`src/rtl/keypad_entry.sv`:
```
// keypad_entry: scans a 4x4 active-low matrix keypad, debounces press and
// release, strobes key_valid once per accepted press, and assembles up to
// four decimal digits into a 16-bit BCD code word (newest digit in [3:0]).
// Optional build macro: KEYPAD_AUTO_REPEAT_EN -- a held key re-strobes every
// REPEAT_CNT cycles and each repeat feeds the entry buffer like a new press.
module keypad_entry #(
  parameter int SCAN_DIV     = 1000,
  parameter int DEBOUNCE_CNT = 20000,
  parameter int REPEAT_CNT   = 5000000
) (
  input  logic        clk,
  input  logic        rst,
  output logic [3:0]  row,
  input  logic [3:0]  col,
  input  logic        clear,
  output logic        key_valid,
  output logic [3:0]  key_code,
  output logic [15:0] code,
  output logic [2:0]  digit_cnt,
  output logic        code_full
);

  localparam int DW = $clog2(SCAN_DIV);
  localparam int CW = $clog2(DEBOUNCE_CNT + 1);
  localparam int RW = $clog2(REPEAT_CNT + 1);

`ifdef KEYPAD_AUTO_REPEAT_EN
  localparam logic REPEAT_ON = 1'b1;
`else
  localparam logic REPEAT_ON = 1'b0;
`endif

  typedef enum logic [1:0] {
    ST_SCAN     = 2'd0,
    ST_DEBOUNCE = 2'd1,
    ST_HOLD     = 2'd2,
    ST_RELEASE  = 2'd3
  } state_t;

  state_t          state_r, state_s;
  logic [1:0]      ridx_r, ridx_s;
  logic [DW-1:0]   dwell_r, dwell_s;
  logic [CW-1:0]   cnt_r, cnt_s;
  logic [RW-1:0]   rep_r, rep_s;
  logic [3:0]      lcol_r, lcol_s;
  logic [3:0]      row_r;
  logic            key_valid_r, key_valid_s;
  logic [3:0]      key_code_r, key_code_s;
  logic [15:0]     code_r, code_s;
  logic [2:0]      digit_cnt_r, digit_cnt_s;
  logic            code_full_r;

  // True when exactly one column line is pulled low.
  function automatic logic single_low(input logic [3:0] c);
    logic hit;
    case (c)
      4'b1110, 4'b1101, 4'b1011, 4'b0111: hit = 1'b1;
      default:                            hit = 1'b0;
    endcase
    return hit;
  endfunction

  // Column index of the single low bit (only meaningful when single_low).
  function automatic logic [1:0] low_pos(input logic [3:0] c);
    logic [1:0] pos;
    case (c)
      4'b1110: pos = 2'd0;
      4'b1101: pos = 2'd1;
      4'b1011: pos = 2'd2;
      4'b0111: pos = 2'd3;
      default: pos = 2'd0;
    endcase
    return pos;
  endfunction

  // Physical key position to key code.
  function automatic logic [3:0] key_map(input logic [1:0] r, input logic [1:0] c);
    logic [3:0] k;
    case ({r, c})
      4'h0: k = 4'h1;  4'h1: k = 4'h2;  4'h2: k = 4'h3;  4'h3: k = 4'hA;
      4'h4: k = 4'h4;  4'h5: k = 4'h5;  4'h6: k = 4'h6;  4'h7: k = 4'hB;
      4'h8: k = 4'h7;  4'h9: k = 4'h8;  4'hA: k = 4'h9;  4'hB: k = 4'hC;
      4'hC: k = 4'hE;  4'hD: k = 4'h0;  4'hE: k = 4'hF;  4'hF: k = 4'hD;
      default: k = 4'h0;
    endcase
    return k;
  endfunction

  // Scan / debounce / hold / release next-state and strobe generation.
  always_comb begin
    state_s     = state_r;
    ridx_s      = ridx_r;
    dwell_s     = dwell_r;
    cnt_s       = cnt_r;
    rep_s       = rep_r;
    lcol_s      = lcol_r;
    key_valid_s = 1'b0;
    key_code_s  = key_code_r;
    case (state_r)
      ST_SCAN: begin
        if (dwell_r == DW'(SCAN_DIV - 1)) begin
          dwell_s = '0;
          if (single_low(col)) begin
            // keep driving this row while the press is qualified
            lcol_s  = col;
            cnt_s   = '0;
            state_s = ST_DEBOUNCE;
          end else begin
            ridx_s = ridx_r + 2'd1;
          end
        end else begin
          dwell_s = dwell_r + DW'(1);
        end
      end
      ST_DEBOUNCE: begin
        if (col != lcol_r) begin
          state_s = ST_SCAN;
          ridx_s  = ridx_r + 2'd1;
          dwell_s = '0;
        end else if (cnt_r == CW'(DEBOUNCE_CNT - 1)) begin
          key_valid_s = 1'b1;
          key_code_s  = key_map(ridx_r, low_pos(lcol_r));
          rep_s       = '0;
          state_s     = ST_HOLD;
        end else begin
          cnt_s = cnt_r + CW'(1);
        end
      end
      ST_HOLD: begin
        if (col == 4'hF) begin
          cnt_s   = '0;
          state_s = ST_RELEASE;
        end else if (REPEAT_ON && (rep_r == RW'(REPEAT_CNT - 1))) begin
          key_valid_s = 1'b1;
          rep_s       = '0;
        end else begin
          rep_s = rep_r + RW'(1);
        end
      end
      ST_RELEASE: begin
        if (col != 4'hF) begin
          cnt_s = '0;
        end else if (cnt_r == CW'(DEBOUNCE_CNT - 1)) begin
          state_s = ST_SCAN;
          ridx_s  = 2'd0;
          dwell_s = '0;
        end else begin
          cnt_s = cnt_r + CW'(1);
        end
      end
      default: begin
        state_s = ST_SCAN;
        ridx_s  = 2'd0;
        dwell_s = '0;
        cnt_s   = '0;
      end
    endcase
  end

  // Scanner state registers; row drive is registered from the next row index.
  always_ff @(posedge clk or negedge rst) begin
    if (!rst) begin
      state_r     <= ST_SCAN;
      ridx_r      <= 2'd0;
      dwell_r     <= '0;
      cnt_r       <= '0;
      rep_r       <= '0;
      lcol_r      <= 4'hF;
      row_r       <= 4'b1110;
      key_valid_r <= 1'b0;
      key_code_r  <= 4'h0;
    end else begin
      state_r     <= state_s;
      ridx_r      <= ridx_s;
      dwell_r     <= dwell_s;
      cnt_r       <= cnt_s;
      rep_r       <= rep_s;
      lcol_r      <= lcol_s;
      row_r       <= ~(4'b0001 << ridx_s);
      key_valid_r <= key_valid_s;
      key_code_r  <= key_code_s;
    end
  end

  // Entry buffer update: clear has priority over the key strobe.
  always_comb begin
    code_s      = code_r;
    digit_cnt_s = digit_cnt_r;
    if (clear) begin
      code_s      = 16'h0000;
      digit_cnt_s = 3'd0;
    end else if (key_valid_r) begin
      if (key_code_r <= 4'd9) begin
        if (digit_cnt_r < 3'd4) begin
          code_s      = {code_r[11:0], key_code_r};
          digit_cnt_s = digit_cnt_r + 3'd1;
        end else begin
          code_s      = code_r;
          digit_cnt_s = digit_cnt_r;
        end
      end else if (key_code_r == 4'hE) begin
        // backspace drops the newest digit
        code_s = {4'h0, code_r[15:4]};
        if (digit_cnt_r != 3'd0) begin
          digit_cnt_s = digit_cnt_r - 3'd1;
        end else begin
          digit_cnt_s = digit_cnt_r;
        end
      end else begin
        code_s      = code_r;
        digit_cnt_s = digit_cnt_r;
      end
    end else begin
      code_s      = code_r;
      digit_cnt_s = digit_cnt_r;
    end
  end

  // Entry buffer registers; code_full tracks the next digit count.
  always_ff @(posedge clk or negedge rst) begin
    if (!rst) begin
      code_r      <= 16'h0000;
      digit_cnt_r <= 3'd0;
      code_full_r <= 1'b0;
    end else begin
      code_r      <= code_s;
      digit_cnt_r <= digit_cnt_s;
      code_full_r <= (digit_cnt_s == 3'd4);
    end
  end

  assign row       = row_r;
  assign key_valid = key_valid_r;
  assign key_code  = key_code_r;
  assign code      = code_r;
  assign digit_cnt = digit_cnt_r;
  assign code_full = code_full_r;

endmodule

```
`config.mk`:
```
export PLATFORM = ihp-sg13g2
export DESIGN_NAME = keypad_entry
export DESIGN_NICKNAME = d
export VERILOG_FILES = /design/src/rtl/keypad_entry.sv
export SDC_FILE = /design/constraint.sdc
export NUM_CORES = 1
export LEC_CHECK = 0
export ABC_CLOCK_PERIOD_IN_PS = 3800
export BUFFER_PORTS_ARGS = -buffer_cell sg13g2_buf_2
export CAP_MARGIN = 20
export CELL_PAD_IN_SITES_DETAIL_PLACEMENT = 1
export CELL_PAD_IN_SITES_GLOBAL_PLACEMENT = 1
export CORE_MARGIN = 24
export CORE_UTILIZATION = 40
export CTS_CLUSTER_DIAMETER = 150
export CTS_CLUSTER_SIZE = 7
export DETAILED_ROUTE_END_ITERATION = 10
export GPL_ROUTABILITY_DRIVEN = 0
export PLACE_DENSITY_LB_ADDON = 0.1
export SLEW_MARGIN = 40
export SYNTH_ARGS = -nofsm -noshare
export SYNTH_HDL_FRONTEND = slang
export SYNTH_SLANG_ARGS = --single-unit
```
`constraint.sdc`:
```
create_clock -name clk -period 3.8 [get_ports clk]
set_input_delay 0.19 -clock clk [delete_from_list [all_inputs] [get_ports clk]]
set_output_delay 0.19 -clock clk [all_outputs]
set_load 0.1 [all_outputs]
```
======== Word-level counts from Yosys, hierarchy flattened ========
Memory sizes are Yosys's and may differ from the RTL's. A register that Yosys moved wholly into a read port is not among the register bits.
Index checks and enable logic that the tools add are counted.
word-level totals
  bits in registers ....................... 58
  latch bits .............................. 0
  memory bits (writable) .................. 0
  bits in read-only memories .............. 64
  input port bits ......................... 7
  output and inout port bits .............. 29
  word-level logic and storage cells ...... 107
  memories ................................ 1
cells by class
  add/sub/neg operators ................... 5
  $mul .................................... 0
  divide/modulo/power cells ............... 0
  magnitude comparators ................... 2
  eq/ne operators ......................... 26
  shift operators ......................... 1
  mux-type cells .......................... 47
  bitwise operators ....................... 2
  reduce and logical (&&, ||, !) cells .... 13
memories
  memory            words  bits a word  read ports  clocked after memory_dff  write ports  line  text
  (name not given)  16     4            1           1                         0            79    case ({r, c})
operators by type and width
  operator                                                          count
  15-bit 2-to-1 mux                                                 6
  16-bit 2-to-1 mux                                                 5
  15-bit case mux with 4 select lines                               1
  10-bit 2-to-1 mux                                                 4
  2-bit 2-to-1 mux                                                  15
  10-bit case mux with 3 select lines                               1
  4-bit == test (second input constant)                             7
  3-bit 2-to-1 mux                                                  6
  15-bit by 1-bit adder with 15-bit output (second input constant)  1
  15-bit == test (second input constant)                            1
  2-bit inequality test (second input constant)                     7
  2-bit case mux with 3 select lines                                2
  10-bit by 1-bit adder with 10-bit output (second input constant)  1
  10-bit == test (second input constant)                            1
  3-bit AND reduction                                               3
  3-bit nonzero test                                                3
  4-bit by 3-bit == test with 1-bit output (second input constant)  2
  2-bit case mux with 4 select lines                                1
  4-bit AND reduction                                               2
  1-bit 2-to-1 mux                                                  6
  6-bit AND reduction                                               1
  2-bit == test (second input constant)                             2
  4-bit less-or-equal comparator (second input constant)            1
  4-bit inequality test                                             1
  other kinds (16)                                                  16

======== Longest topological paths before layout ========
Gate-level depths: netlist of run 1.
  depth in word-level cells ............... 10
  mapped depth ............................ 9
  mapped depth without buffers ............ 6

======== Least setup slack after synthesis of run 1 ========
Ideal clock, no wire load.
  path kind ............................... register -> register
  start point ............................. register key_code_r[1], in the netlist key_code[1]
  end point ............................... register code_r[12], in the netlist code[12]
  arrival ................................. 1.307 ns
  data required time ...................... 3.674 ns
  path slack .............................. 2.366 ns
  stages on the path, launching flop included .. 8
  cell sequence ........................... dfrbpq_1 -> o21ai_1 -> nor2b_1 -> o21ai_1 -> buf_1 -> buf_1 -> nand2_1 -> a21oi_1
on the way
  word-level cells in the longest chain between the ends .. 4
  elaborated cells on any way between the ends .. 8
  classes of those cells .................. order compare (1); eq/ne (2); mux (3); reduce/logical (2)
ends and longest elaborated chain
  element                         line  text
  start: declaration              48    logic [3:0] key_code_r, key_code_s;
  4-bit less-or-equal comparator  193   if (key_code_r <= 4'd9) begin
  16-bit 2-to-1 mux               193
  16-bit 2-to-1 mux               192   end else if (key_valid_r) begin
  16-bit 2-to-1 mux               189   if (clear) begin
  end signal: assignment          226   code_r <= code_s;
  end: declaration                49    logic [15:0] code_r, code_s;
Parallel ways exist; a longest one is shown, timed or not. The select of a mux whose other input is x is not followed.
A chain may end at the register's enable or synchronous reset.

======== Worst setup path in the final report of run 1 ========
  start point ............................. register key_code_r[1], in the netlist key_code[1]
  end point ............................... register code_r[11], in the netlist code[11]
Same word-level chain as after synthesis.

==> results.yml, run 1 <==
grt:
  grt_pass1_vias: 3335
  use_metal3_pct: 9.39
  grt_use_total_pct: 5.98
  grt_use_metal4_pct: 0.0290
  grt_pass1_wl_um: 21500
  grt_max_degree: 17
  grt_overflow_total: 0
  antenna_found_initial: 0
  top_usage_layer: "Metal2"
  grt_use_metal2_pct: 15.1
clock_tree:
  post_cts.repair.setup_buffers: 0
  clkTransAtPathRegs_ns: 0.03
  clock-sinks: 62
  ctsResizeCount: 0
  clock_path_buffers: 2
  cts_max_level: 4
  cts_made_buffers: 17
  clock_tree.root_cell: "buf_4"
  clk_latency_ns: 0.33
  cts_tree: "done"
  holdBufCountCts: 0
timing:
  fin_crit_sh_pct: 41.1
  fin_worst_skew_ns: 0.00784
  period_minus_slack_ns: 1.56
  slew_violations: 0
  clock.fmax_mhz: 640
  grt_setup_unrepaired: "false"
  worstMarginPinSlew_ns: 0.362
  timing.final.hold_violations: 0
  drv_fanout: 1
  tns_ns: 0
  relSlewSlack_pct: 85.6
  setup_viol: 0
  fin_ws_ns: 2.24
setup_path:
  path_delay_family: "compound AO/OA/AOI/OAI gates"
  crit_required_ns: 3.99
  worstSetupPathType: "flop to flop"
  slowest_stage: "dfrbpq_1"
  crit_path_start_kind: "flop"
  slowest_delay_ns: 0.26
  cp-end-kind: "flop"
  crit_buf_inv: 2
  crit_path_cell_trace: "o21ai_1, nor2b_1, o21ai_1, buf_1, buf_1, nor2_1, nor3_1"
  critPathMaxFanout: 7
  cp.arrival_ns: 1.75
yosys:
  syn_nets: 447
  synth_top_area_share_pct: 45.9
  synth_cell_types: 35
  ys_seq_elements: 62
  ys_warn_count: 1
  synthTopCellsByArea: "dfrbpq_1 (46%), o21ai_1 (6.3%), a21oi_1 (5.5%)"
  netlist_area_sq_um: 6620
  yosysTopAreaCell: "dfrbpq_1"
  synth-seq-area-share_pct: 45.9
  ys.flop_type: "dfrbpq_1"
  netlist_instances: 440
  syn_area_per_cell_sq_um: 15.1
hold_path:
  worst_hold_path_type: "primary input to flop"
floorplan:
  boundaryPins: 36
  die_w_um: 177
  die_y_um: 177
  row_count: 33
  initial_core_util_pct: 41.3
  core_area_sq_um: 16000
  die_area_sq_um: 31200
  tap_cells: 0
power:
  power.density_nw_per_um2: 201
  ir_drop_uv: 1870
  p_leak_nw: 535
placed_design:
  dp_hpwl_um: 9900
  io_buffers: 35
  placed_cell_area_sq_um: 6910
  place_inst: 478
  pre_cts_ws_ns: 2.23
route:
  firstDrtPassIters: 4
  routed_via_density: 6.45
  route.layer.metal2.wl_um: 7080
  wl_metal4_um: 187
  metal3_length_um: 5910
  wirelength_um: 13200
  via_count: 3208
  drt-initial-drc-count: 230
  ant_nets: 0
  routedWlPerCell_um: 26.5
  route.detailed.drc: 0
flow_run:
  cap_violations: 0
cells_and_area:
  fin_nets: 504
  final_util_pct: 45.6
  fin_area_sq_um: 7310
  mostFrequentLayoutCell: "dfrbpq_1"
  syn_to_final_growth_pct: 10.4
  antenna_cells: 0
  mostFrequentLayoutCells: "dfrbpq_1 (62), nor2_1 (50), o21ai_1 (46)"
  final_cells: 497
  drive_above_1_share_pct: 12.9
  nFillCells: 1134
status:
  violations: "max-fanout violations"
  status: "complete, but fails checks"
-- final timing paths --
| path | from | end | slack (ns) | cells after the start |
|---|---|---|---|---|
| worst max-delay path | key_code[1]$_DFFE_PN0P_ | code[11]$_DFFE_PN0P_ | 2.24 | 7 |
| worst min-delay path | clear | code[14]$_DFFE_PN0P_ | 0.05 | 2 |
| worst max register to register | key_code[1]$_DFFE_PN0P_ | code[11]$_DFFE_PN0P_ | 2.24 | 7 |
| worst min register to register | cnt_r[2]$_DFFE_PN0P_ | cnt_r[2]$_DFFE_PN0P_ | 0.31 | 2 |
| max in group asynchronous | rst | row[2]$_DFF_PN1_ | 2.90 | 5 |
| min in group asynchronous | rst | cnt_r[12]$_DFFE_PN0P_ | 0.06 | 1 |
-- synth_stat cells, types with 5 or more instances --
library cell,count
mux2_1,18
nand4_1,13
and2_1,9
nor2_1,50
buf_1,16
inv_1,25
a21o_1,9
a21oi_1,40
nand3_1,15
nor3_1,25
nand2_1,33
nor2b_1,5
buf_2,9
a22oi_1,10
xor2_1,5
dfrbpq_1,62
nand2b_1,14
o21ai_1,46
-- flip-flops by register name (all words and copies together) (netlist names) --
name       count
code          16
dwell_r       10
digit_cnt      3
cnt_r         15
ridx_r         2
state_r        2
lcol_r         4
row            4
code_full      1
key_code       4
key_valid      1
-- layer usage --
layer   share of wire [%]  vias to the layer above
Metal1                  -                     1690
Metal2                 54                     1474
Metal3                 45                       44
Metal4                1.4                        0
Metal5                  0                        -
-- logic make-up after synthesis --
family / count (synthesis) / share of synthesized area [%]
and+or+nand+nor: 189 / 25.6
AOI/OAI and AO/OA: 109 / 16.0
DFF: 62 / 45.9
buffers and inverters: 56 / 6.33
muxes: 18 / 4.93
xor gates and xnor gates: 6 / 1.31
-- cell type report --
cell class	instances	area, sq um	area share, %
repair buffers	67	550	7.52
clock buffers	17	392	5.36
multi-input cells	322	3170	43.3
flip-flops and latches	62	3040	41.5
inverters	27	154	2.11
clock inverters	2	10.9	0.149
-- per-stage QoR --
step	hold WS [ns]	total power, W
after floorplan	0.270	0.000942
after global placement	0.295	0.000971
after detailed placement	0.298	0.000973
after CTS	0.0436	0.00149
after global routing	0.0255	0.00153
final	0.0542	0.00147
-- power breakdown --
part           internal [W]  switching (W)
clock              0.000318       0.000190
combinational     0.0000231      0.0000525
sequential         0.000878     0.00000928
total               0.00122       0.000252
Power figures use the tool's default switching activity.
==> inputs of run 2 (changes only) <==
--- a/config.mk
+++ b/config.mk
@@ -5,7 +5,8 @@
 export SDC_FILE = /design/constraint.sdc
 export NUM_CORES = 1
 export LEC_CHECK = 0
-export ABC_CLOCK_PERIOD_IN_PS = 3800
+export ABC_AREA = 1
+export ABC_CLOCK_PERIOD_IN_PS = 1300
 export BUFFER_PORTS_ARGS = -buffer_cell sg13g2_buf_2
 export CAP_MARGIN = 20
 export CELL_PAD_IN_SITES_DETAIL_PLACEMENT = 1
==> constraint.sdc (replaced) <==
create_clock -name clk -period 1.3 [get_ports clk]
set_input_delay 0.065 -clock clk [delete_from_list [all_inputs] [get_ports clk]]
set_output_delay 0.065 -clock clk [all_outputs]
set_load 0.1 [all_outputs]
==> run 2 against run 1 <==
Effect of this change:
- the flow finishes with violations (max-fanout violations, negative setup slack)
- die area decreased by 8.0%
- utilization increased by 9.2 points
- synthesized cell count decreased by 8.0%
- combinational power increased to 18 times the previous value
- maximum frequency increased by 13%
- clock skew decreased by 0.0032 ns
- sequential share of layout area decreased by 2.4 points
- area after synthesis decreased by 11%
- worst hold slack improved by 0.23 ns
- clock-buffer cell count increased by 13
- final cell count increased by 16%
- global-route usage increased by 0.46 points
==> results.yml, run 2 <==
yosys:
  yosysMostFrequentCell: "nor2_1"
  synthTopCellsByArea: "dfrbpq_1 (51%), nor2_1 (8.2%), a21oi_1 (5.7%)"
  synth_comb_area_leader: "simple AND/OR/NAND/NOR gates"
  syn_area_per_cell_sq_um: 14.6
  synth_cell_types: 28
  synth_top_area_share_pct: 51.4
  synth-seq-area-share_pct: 51.4
  netlist_instances: 405
  synth.mux.area_fraction_pct: 0.307
  ys_warn_count: 1
  synth_compound_gate_area_share_pct: 13.0
  yosysTopAreaCell: "dfrbpq_1"
  synth_simple_gate_area_share_pct: 26.7
  syn_nets: 412
  synth_xor_area_share_pct: 1.72
  yosys-top-cells-count: "nor2_1 (67), dfrbpq_1 (62), inv_1 (55), nand2_1 (41), a21oi_1 (37)"
  ys.flop_type: "dfrbpq_1"
  netlist_area_sq_um: 5910
  ys_seq_elements: 62
setup_path:
  cp_common_cell: "nor2_2"
  crit_path_cell_trace: "nand3_1, nor2_2, nand4_1, nor2_2, nor2b_2, nor2_2, inv_4, nor2b_2, nand2b_1, o21ai_1"
  worst_r2r_path_depth: 10
  worstSetupPathType: "flop to flop"
  cp.arrival_ns: 1.58
  crit_path_start_kind: "flop"
  r2r_slack_ns: -0.08
  crit_required_ns: 1.50
  slowest_stage: "nand4_1"
  slowest_delay_ns: 0.20
  cp-end-kind: "flop"
  critPathMaxFanout: 5
clock_tree:
  clock-sinks: 62
  clkTransAtPathRegs_ns: 0.03
  clock_path_buffers: 2
  cts_max_level: 4
  cts_made_buffers: 17
  clock_tree.root_cell: "buf_4"
  cts_tree: "done"
  clk_latency_ns: 0.33
timing:
  relSlewSlack_pct: 90.8
  fin_worst_skew_ns: 0.00465
  timing.final.hold_violations: 0
  clock.fmax_mhz: 723
  slew_violations: 0
  period_minus_slack_ns: 1.38
  setup_viol: 17
  fin_ws_ns: -0.0827
  tns_ns: -0.479
  worstMarginPinSlew_ns: 0.231
  fin_crit_sh_pct: 106
  drv_fanout: 1
  grt_setup_unrepaired: "true"
hold_path:
  worstHoldPathCells: 3
  worst_hold_path_type: "primary input to flop"
route:
  wl_metal4_um: 176
  ant_nets: 0
  metal3_length_um: 5370
  routedWlPerCell_um: 22.9
  route.detailed.drc: 0
  route.layer.metal2.wl_um: 7690
  firstDrtPassIters: 4
  via_count: 3242
  drt-initial-drc-count: 144
  routed_via_density: 5.62
  wirelength_um: 13200
floorplan:
  die_area_sq_um: 28700
  die_w_um: 170
  die_y_um: 170
  boundaryPins: 36
  core_area_sq_um: 14200
  tap_cells: 0
  initial_core_util_pct: 41.5
  row_count: 31
grt:
  grt_use_total_pct: 6.43
  grt_pass1_vias: 3454
  grt_max_degree: 17
  grt_overflow_total: 0
  grt_pass1_wl_um: 21400
  antenna_found_initial: 0
flow_run:
  cap_violations: 0
cells_and_area:
  mostFrequentLayoutCell: "buf_1"
  syn_to_final_growth_pct: 32.0
  drive_above_1_share_pct: 22.4
  largest_reg_flops: 16
  mostFrequentLayoutCells: "buf_1 (108), inv_1 (57), dfrbpq_1 (55)"
  antenna_cells: 0
  fin_nets: 571
placed_design:
  dp_hpwl_um: 9560
  io_buffers: 35
power:
  total_power_w: 0.00604
  power.density_nw_per_um2: 775
  p_leak_nw: 378
  ir_drop_uv: 14500
status:
  status: "complete, but fails checks"
  violations: "max-fanout violations, negative setup slack"
==> run 2: cell types whose count changed in the layout (fill, tap and decap cells not counted), sizes merged, moves of 8 or more <==
cell | previous run | this run
buf | 84 | 173
inv | 29 | 61
o21ai | 46 | 21
nor2 | 50 | 72
mux2 | 18 | 1
and2 | 9 | 0
nand2 | 34 | 43
a21o | 9 | 1
==> run 2: critical path, delay by kind of cell (launching register included) <==
kind / cells / cell delay, ns
AOI/OAI and AO/OA: 1 / 0.08
buffers and inverters: 1 / 0.07
DFF: 1 / 0.19
and+or+nand+nor: 8 / 0.92
==> run 2: area by class of cell <==
| cell class | instances | area [sq um] |
|---|---|---|
| sequential | 62 | 3050 |
| clock buffer | 30 | 486 |
| inverter | 59 | 332 |
| fill | 1019 | 6440 |
| clock inverter | 2 | 10.9 |
| multi-input combinational | 275 | 2660 |
| timing repair buffer | 149 | 1260 |
==> run 2: final timing paths <==
check                                          start                      to
worst min-delay path                          col[3]   lcol_r[3]$_DFFE_PN1P_
worst max register to register  cnt_r[2]$_DFFE_PN0P_  dwell_r[9]$_DFFE_PN0P_
worst max-delay path            cnt_r[2]$_DFFE_PN0P_  dwell_r[9]$_DFFE_PN0P_
max in group asynchronous                        rst     code[2]$_DFFE_PN0P_
worst min register to register  code[14]$_DFFE_PN0P_    code[14]$_DFFE_PN0P_
min in group asynchronous                        rst    cnt_r[9]$_DFFE_PN0P_
==> run 2: through the flow <==
stage               cell area (sq um)  worst slack [ns]  hold WS, ns  utilization [%]  std cells
global placement                 6780          -0.00341        0.251             47.7        511
finish                           7790           -0.0827        0.284             54.8        577
CTS                              7540           -0.0402        0.262             53.0        566
detailed placement               6780           -0.0688        0.251             47.7        511
floorplan                        5920            0.0368        0.132                -        405
global route                     7790            -0.205        0.279             54.8        577
==> run 2: per-layer routing <==
layer	GRT usage, %	part of all wire [%]	vias up
Metal1	-	-	1719
Metal2	16.8	58	1485
Metal3	9.65	41	38
Metal4	0.0785	1.3	0
Metal5	0	0	-
==> run 2: logic make-up after synthesis <==
group           count (synthesis)
simple gates                  188
compound gates                 79
buf+inv                        68
flops                          62
xor+xnor                        7
mux                             1
==> run 2: power by group <==
group          switching, W  internal [W]  total (W)
combinational      0.000935      0.000450    0.00139
sequential        0.0000968       0.00292    0.00301
clock              0.000597       0.00104    0.00164
total               0.00163       0.00441    0.00604
==> run 2: repair_timing <==
item / in CTS / in global routing
endpoints found under the hold margin: 12 / 0
resized for setup: 9 / 40
endpoints found under the setup margin: 24 / 46
cloned: 0 / 0
hold buffers: 6 / 0
setup buffers: 17 / 11
pin swaps: 8 / 13
==> inputs of run 3 (changes only) <==
--- a/config.mk
+++ b/config.mk
@@ -6,7 +6,7 @@
 export NUM_CORES = 1
 export LEC_CHECK = 0
 export ABC_AREA = 1
-export ABC_CLOCK_PERIOD_IN_PS = 1300
+export ABC_CLOCK_PERIOD_IN_PS = 1390
 export BUFFER_PORTS_ARGS = -buffer_cell sg13g2_buf_2
 export CAP_MARGIN = 20
 export CELL_PAD_IN_SITES_DETAIL_PLACEMENT = 1
@@ -18,6 +18,7 @@
 export DETAILED_ROUTE_END_ITERATION = 10
 export GPL_ROUTABILITY_DRIVEN = 0
 export PLACE_DENSITY_LB_ADDON = 0.1
+export SETUP_SLACK_MARGIN = 0.5
 export SLEW_MARGIN = 40
 export SYNTH_ARGS = -nofsm -noshare
 export SYNTH_HDL_FRONTEND = slang
==> constraint.sdc (replaced) <==
create_clock -name clk -period 1.39 [get_ports clk]
set_input_delay 0.0695 -clock clk [delete_from_list [all_inputs] [get_ports clk]]
set_output_delay 0.0695 -clock clk [all_outputs]
set_load 0.1 [all_outputs]
==> run 3 against run 2 <==
Effect of this change:
- the run ends with max-fanout violations unresolved
- clock-buffer cell count is the same
- register-to-register slack better by 0.09 ns
- final cell count increased by 3.3%
- non-clock buffer count increased by 19
==> results.yml, run 3 (synthesized netlist as in run 2, its figures left out) <==
status:
  status: "complete, but fails checks"
  violations: "max-fanout violations"
timing:
  fin_crit_sh_pct: 99.5
  drv_fanout: 1
  fin_worst_skew_ns: 0.00620
  relSlewSlack_pct: 90.7
  setup_viol: 0
  grt_setup_unrepaired: "true"
  timing.final.hold_violations: 0
  worstMarginPinSlew_ns: 0.232
  period_minus_slack_ns: 1.38
  clock.fmax_mhz: 723
  fin_ws_ns: 0.00639
  slew_violations: 0
cells_and_area:
  final_cells: 596
  drive_above_1_share_pct: 40.9
  syn_to_final_growth_pct: 49.1
  fin_nets: 590
  fin_area_sq_um: 8810
  final_util_pct: 61.9
  nFillCells: 942
  largest_reg_flops: 16
  mostFrequentLayoutCells: "buf_1 (97), nor2_2 (48), inv_1 (45)"
  mostFrequentLayoutCell: "buf_1"
  antenna_cells: 0
grt:
  antenna_found_initial: 0
  grt_pass1_vias: 3483
  grt_overflow_total: 0
  grt_max_degree: 17
  grt_use_total_pct: 6.81
  grt_pass1_wl_um: 22700
clock_tree:
  cts_max_level: 4
  cts_tree: "done"
  clk_latency_ns: 0.34
  clock_path_buffers: 2
  clock-sinks: 62
  cts_made_buffers: 17
  clock_tree.root_cell: "buf_4"
  clkTransAtPathRegs_ns: 0.03
floorplan:
  die_y_um: 170
  initial_core_util_pct: 41.5
  tap_cells: 0
  core_area_sq_um: 14200
  die_w_um: 170
  boundaryPins: 36
  die_area_sq_um: 28700
  row_count: 31
power:
  p_leak_nw: 342
  ir_drop_uv: 14200
  power.density_nw_per_um2: 675
setup_path:
  slowest_delay_ns: 0.22
  cp_common_cell: "nor2_2"
  reg2reg_to: "dwell_r[0]$_DFFE_PN0P_"
  crit_required_ns: 1.60
  worstSetupPathType: "flop to flop"
  crit_path_cell_trace: "inv_2, nor3_2, nand4_1, buf_2, nor2_2, nor2b_2, nor2_2, inv_4, buf_8, nor2_2, buf_1, a21oi_1"
  worst_r2r_path_depth: 12
  crit_path_start_kind: "flop"
  cp.arrival_ns: 1.60
  critPathMaxFanout: 4
  r2r_slack_ns: 0.006
  slowest_stage: "dfrbpq_1"
  reg2reg_from: "cnt_r[4]$_DFFE_PN0P_"
  cp-end-kind: "flop"
route:
  via_count: 3468
  route.detailed.drc: 0
  route.layer.metal2.wl_um: 9340
  wirelength_um: 15600
  routed_via_density: 5.82
  metal3_length_um: 5910
  firstDrtPassIters: 4
  routedWlPerCell_um: 26.2
  wl_metal4_um: 338
  ant_nets: 0
  drt-initial-drc-count: 176
placed_design:
  pre_cts_ws_ns: 0.0286
  io_buffers: 35
  place_inst: 473
  dp_hpwl_um: 9100
  placed_cell_area_sq_um: 6700
hold_path:
  worst_hold_path_type: "primary input to asynchronous set/reset pin"
flow_run:
  cap_violations: 0
==> run 3: routing by layer <==
layer | up-vias | track usage (%) | share of wire (%)
Metal3 | 71 | 9.42 | 38
Metal4 | 0 | 0.0785 | 2.2
Metal2 | 1638 | 18.9 | 60
Metal1 | 1759 | - | -
Metal5 | - | 0 | 0
==> run 3: area by class of cell <==
cell class              instances  area (sq um)  area share, %
clock buffers                  30           486           5.52
multi-input cells             275          2940           33.4
inverters                      59           390           4.43
repair buffers                168          1910           21.7
flip-flops and latches         62          3070           34.9
clock inverters                 2          10.9          0.124
==> run 3: critical path, delay by kind of cell, from the launching register on <==
kind	cells	cell delay, ns
flip-flops	1	0.22
AO/OA/AOI/OAI	1	0.03
buffers and inverters	5	0.42
AND/OR/NAND/NOR	6	0.59
==> run 3: repair_timing <==
item / 4_1_cts / 5_1_grt
hold buffers: 5 / 0
pin swaps: 44 / 44
gates resized for setup: 74 / 91
setup endpoints to repair: 65 / 80
setup buffers: 57 / 29
gates cloned: 0 / 0
hold endpoints to repair: 6 / 0
==> run 3: worst max path at each step <==
stage                                from                endpoint  slack, ns  cells after the start
finish               cnt_r[4]$_DFFE_PN0P_  dwell_r[0]$_DFFE_PN0P_      0.006                     12
CTS                  cnt_r[2]$_DFFE_PN0P_   cnt_r[14]$_DFFE_PN0P_       0.06                      9
floorplan            cnt_r[0]$_DFFE_PN0P_  dwell_r[9]$_DFFE_PN0P_       0.20                     10
global route         cnt_r[9]$_DFFE_PN0P_        row[1]$_DFF_PN1_      -0.14                     12
detailed placement   cnt_r[0]$_DFFE_PN0P_   cnt_r[14]$_DFFE_PN0P_       0.03                      9
global placement    lcol_r[1]$_DFFE_PN1P_   cnt_r[14]$_DFFE_PN0P_       0.08                      9
==> run 3: metrics by stage <==
| step | setup TNS [ns] | hold WS, ns | power (W) |
|---|---|---|---|
| after floorplan | 0 | 0.137 | 0.00374 |
| after CTS | 0 | 0.108 | 0.00578 |
| after global placement | 0 | 0.251 | 0.00398 |
| after detailed placement | 0 | 0.259 | 0.00401 |
| after global routing | -1.96 | 0.112 | 0.00621 |
| final | 0 | 0.0999 | 0.00594 |
==> run 3: power breakdown <==
| group | switching [W] | total, W | internal [W] |
|---|---|---|---|
| Sequential | 0.0000983 | 0.00283 | 0.00273 |
| Clock | 0.000586 | 0.00156 | 0.000976 |
| Combinational | 0.000999 | 0.00155 | 0.000548 |
